### config.mk
export PLATFORM = asap7
export DESIGN_NAME = gemm_result_drain_flat
export DESIGN_NICKNAME = d
export VERILOG_FILES = /design/src/rtl/gemm_result_drain_if.sv /design/src/rtl/gemm_result_drain.sv /design/src/flat_wrapper.sv
export SDC_FILE = /design/constraint.sdc
export NUM_CORES = 1
export LEC_CHECK = 0
export BUFFER_PORTS_ARGS = -buffer_cell BUFx4_ASAP7_75t_R
export CAP_MARGIN = 10
export CELL_PAD_IN_SITES_DETAIL_PLACEMENT = 1
export CELL_PAD_IN_SITES_GLOBAL_PLACEMENT = 2
export CORE_MARGIN = 2.5
export CORE_UTILIZATION = 40
export CORNER = TC
export CTS_BUF_LIST = BUFx4_ASAP7_75t_R
export CTS_CLUSTER_SIZE = 10
export DETAILED_ROUTE_END_ITERATION = 6
export GPL_ROUTABILITY_DRIVEN = 0
export PLACE_DENSITY = 0.88
export SLEW_MARGIN = 15
export SYNTH_ARGS = -nofsm -noshare
export SYNTH_HDL_FRONTEND = slang
export SYNTH_SLANG_ARGS = --single-unit
### constraint.sdc
# times in ps, capacitances in fF
create_clock -name clk -period 540 [get_ports clk]
set_clock_uncertainty 20 [all_clocks]
set_input_delay 27 -clock clk [delete_from_list [all_inputs] [get_ports clk]]
set_output_delay 27 -clock clk [all_outputs]
set_load 0.5 [all_outputs]
### src/rtl/gemm_result_drain_if.sv
// ---------------------------------------------------------------------------
// gemm_result_drain_if
// Bundles the control, BUFFER_C read-port and result-stream signals of the
// GEMM result drain engine.
//   master : the drain engine (drives status, SRAM read strobe/address and the
//            output stream; receives start/dims, SRAM data and out_ready)
//   slave  : the surrounding system (controller, BUFFER_C and stream sink)
// ---------------------------------------------------------------------------
interface gemm_result_drain_if #(
    parameter int ADDR_WIDTH = 16,
    parameter int DATA_WIDTH = 32
);
    // control
    logic                  start;
    logic [7:0]            M_dimension;
    logic [7:0]            N_dimension;
    logic                  busy;
    logic                  done;
    // BUFFER_C read port
    logic                  read_enable_C;
    logic [ADDR_WIDTH-1:0] address_C;
    logic [DATA_WIDTH-1:0] data_out_C;
    // result stream
    logic                  out_valid;
    logic [DATA_WIDTH-1:0] out_data;
    logic                  out_last;
    logic                  out_ready;

    modport master (
        input  start, M_dimension, N_dimension, data_out_C, out_ready,
        output busy, done, read_enable_C, address_C,
               out_valid, out_data, out_last
    );

    modport slave (
        output start, M_dimension, N_dimension, data_out_C, out_ready,
        input  busy, done, read_enable_C, address_C,
               out_valid, out_data, out_last
    );
endinterface

### src/rtl/gemm_result_drain.sv
// ---------------------------------------------------------------------------
// gemm_result_drain
// Walks the M x N result matrix in BUFFER_C in row-major order, issuing
// one-cycle-latency SRAM reads, and streams each element out over a
// valid/ready interface with the final element flagged by out_last.
//
// Ports:
//   clk    : single clock, rising edge
//   reset  : synchronous, active-high
//   bus    : gemm_result_drain_if.master
//            start/M_dimension/N_dimension -> drain request and dims
//            busy/done                     -> status, done is a 1-cycle pulse
//            read_enable_C/address_C       -> SRAM read strobe and address
//            data_out_C                    -> SRAM data, valid cycle after read
//            out_valid/out_data/out_last   -> result stream
//            out_ready                     -> stream sink accept
//
// FSM states:
//   state   | meaning
//   --------+-------------------------------------------------------------
//   S_IDLE  | waiting for start
//   S_ISSUE | issuing reads while read credit is available
//   S_FLUSH | all reads issued; waiting for in-flight read and FIFO to drain
//   S_DONE  | one-cycle done pulse, then back to idle
// ---------------------------------------------------------------------------
module gemm_result_drain #(
    parameter int ADDR_WIDTH = 16,
    parameter int DATA_WIDTH = 32
) (
    input  logic               clk,
    input  logic               reset,
    gemm_result_drain_if.master bus
);

    localparam logic [1:0] S_IDLE  = 2'd0;
    localparam logic [1:0] S_ISSUE = 2'd1;
    localparam logic [1:0] S_FLUSH = 2'd2;
    localparam logic [1:0] S_DONE  = 2'd3;

    logic [1:0]            state_q, state_d;
    logic [7:0]            m_q, m_d;
    logic [7:0]            n_q, n_d;
    logic [7:0]            row_q, row_d;
    logic [7:0]            col_q, col_d;
    logic [ADDR_WIDTH-1:0] addr_q, addr_d;

    // one read may be in flight (SRAM latency of one cycle)
    logic                  inflight_q;
    logic                  inflight_last_q;

    // two-entry output FIFO
    logic [DATA_WIDTH-1:0] data_mem_q [2];
    logic                  last_mem_q [2];
    logic                  wr_ptr_q;
    logic                  rd_ptr_q;
    logic [1:0]            count_q, count_d;

    logic                  push;
    logic                  pop;
    logic                  out_valid;
    logic [2:0]            occ_after_pop;
    logic                  issue;
    logic                  col_wrap;
    logic                  read_last;

    assign out_valid = (count_q != 2'd0);
    assign pop       = out_valid & bus.out_ready;
    assign push      = inflight_q;

    // Occupancy left once this cycle's pop is taken; a new read is allowed
    // only if it still fits, so FIFO entries + in-flight never exceed two.
    assign occ_after_pop = {1'b0, count_q} + {2'b00, inflight_q} - {2'b00, pop};
    assign issue         = (state_q == S_ISSUE) && (occ_after_pop < 3'd2);

    assign col_wrap  = (col_q == n_q - 8'd1);
    assign read_last = col_wrap && (row_q == m_q - 8'd1);

    assign count_d = count_q + {1'b0, push} - {1'b0, pop};

    always_comb begin
        state_d = state_q;
        m_d     = m_q;
        n_d     = n_q;
        row_d   = row_q;
        col_d   = col_q;
        addr_d  = addr_q;
        case (state_q)
            S_IDLE: begin
                if (bus.start) begin
                    m_d    = bus.M_dimension;
                    n_d    = bus.N_dimension;
                    row_d  = 8'd0;
                    col_d  = 8'd0;
                    addr_d = '0;
                    // A zero-sized drain passes through FLUSH, which exits at
                    // once with nothing outstanding; this places the done
                    // pulse two cycles after start, as for any drain's tail.
                    if (bus.M_dimension == 8'd0 || bus.N_dimension == 8'd0)
                        state_d = S_FLUSH;
                    else
                        state_d = S_ISSUE;
                end
            end
            S_ISSUE: begin
                if (issue) begin
                    addr_d = addr_q + ADDR_WIDTH'(1);
                    if (col_wrap) begin
                        col_d = 8'd0;
                        row_d = row_q + 8'd1;
                    end else begin
                        col_d = col_q + 8'd1;
                    end
                    if (read_last)
                        state_d = S_FLUSH;
                end
            end
            S_FLUSH: begin
                // leave as soon as the FIFO will be empty after this cycle
                if (!inflight_q && count_d == 2'd0)
                    state_d = S_DONE;
            end
            S_DONE: begin
                state_d = S_IDLE;
            end
            default: begin
                state_d = S_IDLE;
            end
        endcase
    end

    always_ff @(posedge clk) begin
        if (reset) begin
            state_q         <= S_IDLE;
            m_q             <= 8'd0;
            n_q             <= 8'd0;
            row_q           <= 8'd0;
            col_q           <= 8'd0;
            addr_q          <= '0;
            inflight_q      <= 1'b0;
            inflight_last_q <= 1'b0;
            wr_ptr_q        <= 1'b0;
            rd_ptr_q        <= 1'b0;
            count_q         <= 2'd0;
            for (int i = 0; i < 2; i++) begin
                data_mem_q[i] <= '0;
                last_mem_q[i] <= 1'b0;
            end
        end else begin
            state_q         <= state_d;
            m_q             <= m_d;
            n_q             <= n_d;
            row_q           <= row_d;
            col_q           <= col_d;
            addr_q          <= addr_d;
            inflight_q      <= issue;
            inflight_last_q <= issue & read_last;
            count_q         <= count_d;
            if (push) begin
                data_mem_q[wr_ptr_q] <= bus.data_out_C;
                last_mem_q[wr_ptr_q] <= inflight_last_q;
                wr_ptr_q             <= ~wr_ptr_q;
            end
            if (pop)
                rd_ptr_q <= ~rd_ptr_q;
        end
    end

    assign bus.busy          = (state_q != S_IDLE);
    assign bus.done          = (state_q == S_DONE);
    assign bus.read_enable_C = issue;
    assign bus.address_C     = addr_q;
    assign bus.out_valid     = out_valid;
    assign bus.out_data      = data_mem_q[rd_ptr_q];
    assign bus.out_last      = out_valid & last_mem_q[rd_ptr_q];

endmodule

### src/flat_wrapper.sv
// flat-port wrapper written by rule: the top's interface ports become plain ports
module gemm_result_drain_flat 
#(
    parameter int ADDR_WIDTH = 16,
    parameter int DATA_WIDTH = 32
)
  (clk, reset, bus_start, bus_M_dimension, bus_N_dimension, bus_data_out_C, bus_out_ready, bus_busy, bus_done, bus_read_enable_C, bus_address_C, bus_out_valid, bus_out_data, bus_out_last);
  gemm_result_drain_if #(.ADDR_WIDTH(ADDR_WIDTH), .DATA_WIDTH(DATA_WIDTH)) bus_i ();
  input  logic clk;
  input  logic reset;
  input wire logic [$bits(bus_i.start)-1:0] bus_start;
  input wire logic [$bits(bus_i.M_dimension)-1:0] bus_M_dimension;
  input wire logic [$bits(bus_i.N_dimension)-1:0] bus_N_dimension;
  input wire logic [$bits(bus_i.data_out_C)-1:0] bus_data_out_C;
  input wire logic [$bits(bus_i.out_ready)-1:0] bus_out_ready;
  output wire logic [$bits(bus_i.busy)-1:0] bus_busy;
  output wire logic [$bits(bus_i.done)-1:0] bus_done;
  output wire logic [$bits(bus_i.read_enable_C)-1:0] bus_read_enable_C;
  output wire logic [$bits(bus_i.address_C)-1:0] bus_address_C;
  output wire logic [$bits(bus_i.out_valid)-1:0] bus_out_valid;
  output wire logic [$bits(bus_i.out_data)-1:0] bus_out_data;
  output wire logic [$bits(bus_i.out_last)-1:0] bus_out_last;
  assign bus_i.start = bus_start;
  assign bus_i.M_dimension = bus_M_dimension;
  assign bus_i.N_dimension = bus_N_dimension;
  assign bus_i.data_out_C = bus_data_out_C;
  assign bus_i.out_ready = bus_out_ready;
  assign bus_busy = bus_i.busy;
  assign bus_done = bus_i.done;
  assign bus_read_enable_C = bus_i.read_enable_C;
  assign bus_address_C = bus_i.address_C;
  assign bus_out_valid = bus_i.out_valid;
  assign bus_out_data = bus_i.out_data;
  assign bus_out_last = bus_i.out_last;
  gemm_result_drain #(.ADDR_WIDTH(ADDR_WIDTH), .DATA_WIDTH(DATA_WIDTH)) u_core (.clk(clk), .reset(reset), .bus(bus_i));
endmodule
==> flow_metrics.tcl, run 1 <==
set metrics [dict create \
    maxCapViolCount 0 \
    viasPerCell 6.660 \
    tightest_slew_ps 200.1 \
    use_m4_pct 2.467 \
    syn-num-nets 703 \
    route.detailed.drc 0 \
    synth_comb_area_leader "compound AO/OA/AOI/OAI gates" \
    drive_above_1_share_pct 47.07 \
    initial_core_util_pct 40.96 \
    die-area_um2 383.7 \
    ios 105 \
    area_delta_synth_final_pct 31.61 \
    fin_cells 1026 \
    period_needed_ps 439.0 \
    finalCritPeriodShare_pct 81.29 \
    synth_compound_area_share_pct 25.12 \
    synth_cells 651 \
    start_kind "flop" \
    num_antenna_cells 0 \
    rsz0062_at_grt "no" \
    finalSetupViolations 0 \
    synth_seq_cells 123 \
    finalMaxSlewViolations 0 \
    powerDensity_nw_per_um2 5199 \
    dp_cells 828 \
    die_width_um 19.59 \
    synth.avg_cell_area_um2 0.1308 \
    cts.clk_slew.worst_paths_ps 25 \
    cts_tree "built" \
    grt_max_degree 41 \
    yosysWarnings 1 \
    tns_ps 0 \
    critPathKind "reg -> out" \
    outcome "finished, final reports clean" \
    gr-usage-m2_pct 14.35 \
    hold_class "in -> reg" \
    syn_area_um2 85.13 \
    grt.busiest_layer "M3" \
    cp-end-kind "output port" \
    cts_resized 0 \
    cts_buffer_depth 2 \
    rows 53 \
    synthSimpleGateAreaFrac_pct 18.22 \
    cts_root_buf "BUFx4" \
    portBuffers 104 \
    dr.pass1.iters 4 \
    final_common_cell "BUFx2" \
    cp.required_ps 493 \
    crit_path_max_fanout 11 \
    grt_usage_pct 6.904 \
    core_area_um2 207.9 \
    synthXorXnorAreaFrac_pct 5.857 \
    use_m3_pct 14.66 \
    synthAdderAreaFrac_pct 0 \
    wl_um 2226 \
    slew_headroom_pct 37.48 \
    cts_max_level 4 \
    hpwl_um 1465 \
    synth.distinct_cells 28 \
    yosysSeqAreaShare_pct 42.13 \
    arrival_ps 392 \
    wire_per_inst_um 2.170 \
    num_vias 6833 \
    drtIter0Drc 164 \
    clk_latency_ps 74 \
    grt_pass1_wl_um 3469 \
    ir_worst_vdd_v 0.001568 \
    cts_buffers 17 \
    first_global_vias 6857 \
    clock.fmax_ghz 2.278 \
    die_h_um 19.59 \
    postRouteAntennaNets 0 \
    fin_nets 959 \
    leakagePower_nw 105.0 \
    r2r_slack_ps 127 \
    hold_viol 0 \
    mostFrequentLayoutCells "BUFx2 (166), BUFx4 (122), DFFHQNx1 (122)" \
    grt_overflow 0 \
    clock-sinks 123 \
]
## worst max-delay path: stages, from the launching register on
cell and delay [ps]:
DFFHQNx1 82, INVx1 32, NAND2x1 49, OR2x2 53, INVx1 50, BUFx4 48
## cells in the mapped netlist
master	n	area, µm²
OAI21x1	10	1.166
AO221x1	1	0.1458
OR4x1	11	1.123
AOI21x1	12	1.400
BUFx3	2	0.1750
NAND2x2	1	0.1458
NOR3x1	3	0.4811
NOR2x1	10	0.8748
OA21x2	43	4.389
AND2x4	1	0.1458
XNOR2x2	17	2.726
AND3x1	18	1.575
OR3x1	24	2.100
OR5x1	7	0.8165
AO22x1	66	8.661
DFFHQNx1	123	35.87
INVx1	108	4.724
OA211x2	28	3.266
AOI211x1	1	0.1750
AO21x1	25	2.187
AND4x1	4	0.4082
AND5x1	5	0.5832
OR2x2	6	0.5249
AND2x2	18	1.575
NAND2x1	59	5.161
BUFx2	34	2.479
XNOR2x1	1	0.1750
XOR2x2	13	2.085
## per-stage QoR
stage	power, mW	utilization, %	setup WS, ps	instance area [µm²]	hold WS [ps]
after floorplan	0.3618	-	158.2	85.13	14.09
after global placement	0.3900	46.43	139.7	96.52	39.10
after detailed placement	0.3917	46.43	130.2	96.52	39.50
after CTS	0.5853	53.73	99.67	111.7	1.159
after global routing	0.6002	53.90	78.46	112.0	0.6863
final	0.5825	53.90	101.0	112.0	4.927
## where the power goes
group / leakage, nW / internal (mW) / switching (mW)
Clock: 3.48 / 0.0713 / 0.112
Combinational: 74.3 / 0.0662 / 0.0412
Sequential: 27.2 / 0.281 / 0.0110
## cell families (layout without fill, tap and decap cells)
kind of cell / Yosys count / in the layout
buffers and inverters: 144 / 413
AND/OR/NAND/NOR: 167 / 167
XOR/XNOR: 31 / 31
flip-flops: 123 / 123
AO/OA/AOI/OAI: 186 / 186
## registers in the layout (all words and copies together) (netlist names), 2 cells and up, named ones only
name                  flops
u_core.data_mem_q        64
u_core.bus.address_C     16
u_core.col_q              8
u_core.m_q                8
u_core.n_q                8
u_core.row_q              8
u_core.count_q            2
u_core.last_mem_q         2
u_core.state_q            2
## worst paths after layout
check / from / endpoint / depth (start not counted)
min: bus_N_dimension[1] / u_core.n_q[1]$_SDFFE_PP0P_ / 4
max: u_core.state_q[0]$_SDFFE_PP0P_ / bus_read_enable_C / 5
min reg2reg: u_core.inflight_last_q$_SDFF_PP0_ / u_core.last_mem_q[0]$_SDFFCE_PN0P_ / 2
max reg2reg: u_core.state_q[0]$_SDFFE_PP0P_ / u_core.col_q[7]$_SDFFE_PP0P_ / 7
## layer usage
layer,part of all wire [%],vias up,routed length [µm]
M5,3.3,0,73
M1,-,2724,-
M4,7.5,68,166
M3,50,304,1119
M6,0,0,0
M2,39,3737,867
M7,0,-,0
## cell type report
class | instances | area, µm²
clock inverters | 14 | 1.589
multi-input cells | 384 | 41.89
fillers | 1466 | 95.82
inverters | 108 | 4.724
clock buffers | 18 | 1.837
repair buffers | 273 | 23.04
well taps | 106 | 3.091
flip-flops and latches | 123 | 35.88
## repair_timing
action	4_1_cts	5_1_grt
hold endpoints to repair	98	4
setup endpoints to repair	0	0
setup buffers	0	0
hold buffers	161	5
Power figures use the tool's default switching activity.
==> run 2, diff against run 1 <==
--- a/config.mk
+++ b/config.mk
@@ -10,13 +10,13 @@
 export CELL_PAD_IN_SITES_DETAIL_PLACEMENT = 1
 export CELL_PAD_IN_SITES_GLOBAL_PLACEMENT = 2
 export CORE_MARGIN = 2.5
-export CORE_UTILIZATION = 40
+export CORE_UTILIZATION = 38
 export CORNER = TC
 export CTS_BUF_LIST = BUFx4_ASAP7_75t_R
 export CTS_CLUSTER_SIZE = 10
 export DETAILED_ROUTE_END_ITERATION = 6
 export GPL_ROUTABILITY_DRIVEN = 0
-export PLACE_DENSITY = 0.88
+export PLACE_DENSITY = 0.85
 export SLEW_MARGIN = 15
 export SYNTH_ARGS = -nofsm -noshare
 export SYNTH_HDL_FRONTEND = slang
==> constraint.sdc (replaced) <==
# times in ps, capacitances in fF
create_clock -name clk -period 410 [get_ports clk]
set_clock_uncertainty 20 [all_clocks]
set_input_delay 20.5 -clock clk [delete_from_list [all_inputs] [get_ports clk]]
set_output_delay 20.5 -clock clk [all_outputs]
set_load 0.5 [all_outputs]
==> flow_metrics.tcl, run 2 (synthesis results as in run 1) <==
set metrics [dict create \
    die_h_um 19.97 \
    cts_tree "built" \
    area_delta_synth_final_pct 35.78 \
    cts_buffer_depth 2 \
    period_needed_ps 390.8 \
    rsz0062_at_grt "no" \
    multiInputGateArea_um2 41.89 \
    cts_buffers 17 \
    use_m3_pct 13.84 \
    drive_above_1_share_pct 49.69 \
    cp_common_cell "OA211x2" \
    ir_worst_vdd_v 0.002600 \
    cp_num_buf_inv 0 \
    portBuffers 104 \
    finalSetupViolations 0 \
    final_common_cell "BUFx2" \
    cts_root_buf "BUFx4" \
    gr-usage-m2_pct 14.46 \
    num_vias 7002 \
    route.detailed.drc 0 \
    hold_viol 0 \
    grt_usage_pct 6.863 \
    hpwl_um 1481 \
    cp-end-kind "flop" \
    largest_reg_flops 64 \
    arrival_ps 432 \
    start_kind "flop" \
    tns_ps 0 \
    finalCritPeriodShare_pct 95.32 \
    fill_cells 1568 \
    outcome "finished, final reports clean" \
    clock.fmax_ghz 2.559 \
    grt_overflow 0 \
    cts.clk_slew.worst_paths_ps 25 \
    drtIter0Drc 131 \
    finalMaxSlewViolations 0 \
    post-cts-setup-buffers 0 \
    hold_class "in -> reg" \
    slew_headroom_pct 61.68 \
    tightest_slew_ps 122.6 \
    ff_latch_area_um2 35.88 \
    initial_core_util_pct 39.18 \
    slowest_delay_ps 73 \
    cts_max_level 4 \
    p_total_mw 0.7895 \
    dr.pass1.iters 2 \
    die_width_um 19.97 \
    crit_path_max_fanout 12 \
    clock-sinks 123 \
    ios 105 \
    fin_util_pct 53.19 \
    num_antenna_cells 0 \
    use_m4_pct 3.085 \
    grt_max_degree 51 \
    mostFrequentLayoutCells "BUFx2 (202), DFFHQNx1 (122), BUFx4 (121)" \
    maxCapViolCount 0 \
    postRouteAntennaNets 0 \
    die-area_um2 398.7 \
    cp_slowest_cell "DFFHQNx1" \
    core_area_um2 217.3 \
    wire_per_inst_um 2.173 \
    first_global_vias 7031 \
    regMostFlops "u_core.data_mem_q" \
    critPathTopFamily "compound AO/OA/AOI/OAI gates" \
    clk_latency_ps 76 \
    critPathKind "reg -> reg" \
    grt.busiest_layer "M2" \
    grt_pass1_wl_um 3596 \
    viasPerCell 6.520 \
    hold_slack_ps 4.492 \
    rows 54 \
    powerDensity_nw_per_um2 6831 \
    fin_nets 1005 \
    crit_chain "AND5x1, XNOR2x2, OA211x2, OA211x2, OA21x2, NOR2x1, AND3x1" \
    cp.required_ps 451 \
    leakagePower_nw 109.7 \
    wl_um 2334 \
]
## run 2: area by class of cell
type                    instances  area share, %
multi-input cells             384          36.24
flip-flops and latches        123          31.04
repair buffers                319          22.96
inverters                     108          4.099
well taps                     108          2.725
clock buffers                  17          1.501
clock inverters                15          1.438
## run 2: worst paths after layout
path	start	to	slack [ps]	depth (start not counted)
worst max-delay path	u_core.n_q[3]$_SDFFE_PP0P_	u_core.col_q[4]$_SDFFE_PP0P_	19	7
worst min-delay path	bus_start	u_core.m_q[0]$_SDFFE_PP0P_	4	3
worst max register to register	u_core.n_q[3]$_SDFFE_PP0P_	u_core.col_q[4]$_SDFFE_PP0P_	19	7
worst min register to register	u_core.inflight_last_q$_SDFF_PP0_	u_core.last_mem_q[1]$_SDFFCE_PN0P_	39	2
## run 2: worst min-delay path: cells and delay by family
family                 cells  cell delay, ps
AOI/OAI and AO/OA          1              40
buffers and inverters      1              23
and+or+nand+nor            1              31
## run 2: power by group
group | switching (mW) | internal [mW] | total [mW]
registers | 0.0132 | 0.369 | 0.383
logic | 0.0586 | 0.0934 | 0.152
clock network | 0.160 | 0.0945 | 0.255
## run 2: timing repair
item | CTS | global route
hold buffers | 177 | 25
gates resized for setup | 0 | 1
setup endpoints to repair | 0 | 1
endpoints found under the hold margin | 103 | 20
## run 2: per-layer routing
layer | part of all wire (%) | wire (µm) | vias to the layer above
M7 | 0 | 0 | -
M6 | 0 | 0 | 0
M5 | 3.0 | 69 | 0
M4 | 9.0 | 211 | 64
M3 | 49 | 1152 | 305
M2 | 39 | 900 | 3817
M1 | - | - | 2816
## run 2: through the flow
step | cell area [µm²] | instances | worst slack, ps
2_1_floorplan | 85.13 | 651 | 28.18
3_3_place_gp | 97.45 | 840 | 26.41
4_1_cts | 113.8 | 1049 | 3.325
3_5_place_dp | 97.45 | 840 | 19.86
6_report | 115.6 | 1074 | 19.20
5_1_grt | 115.6 | 1074 | 12.05
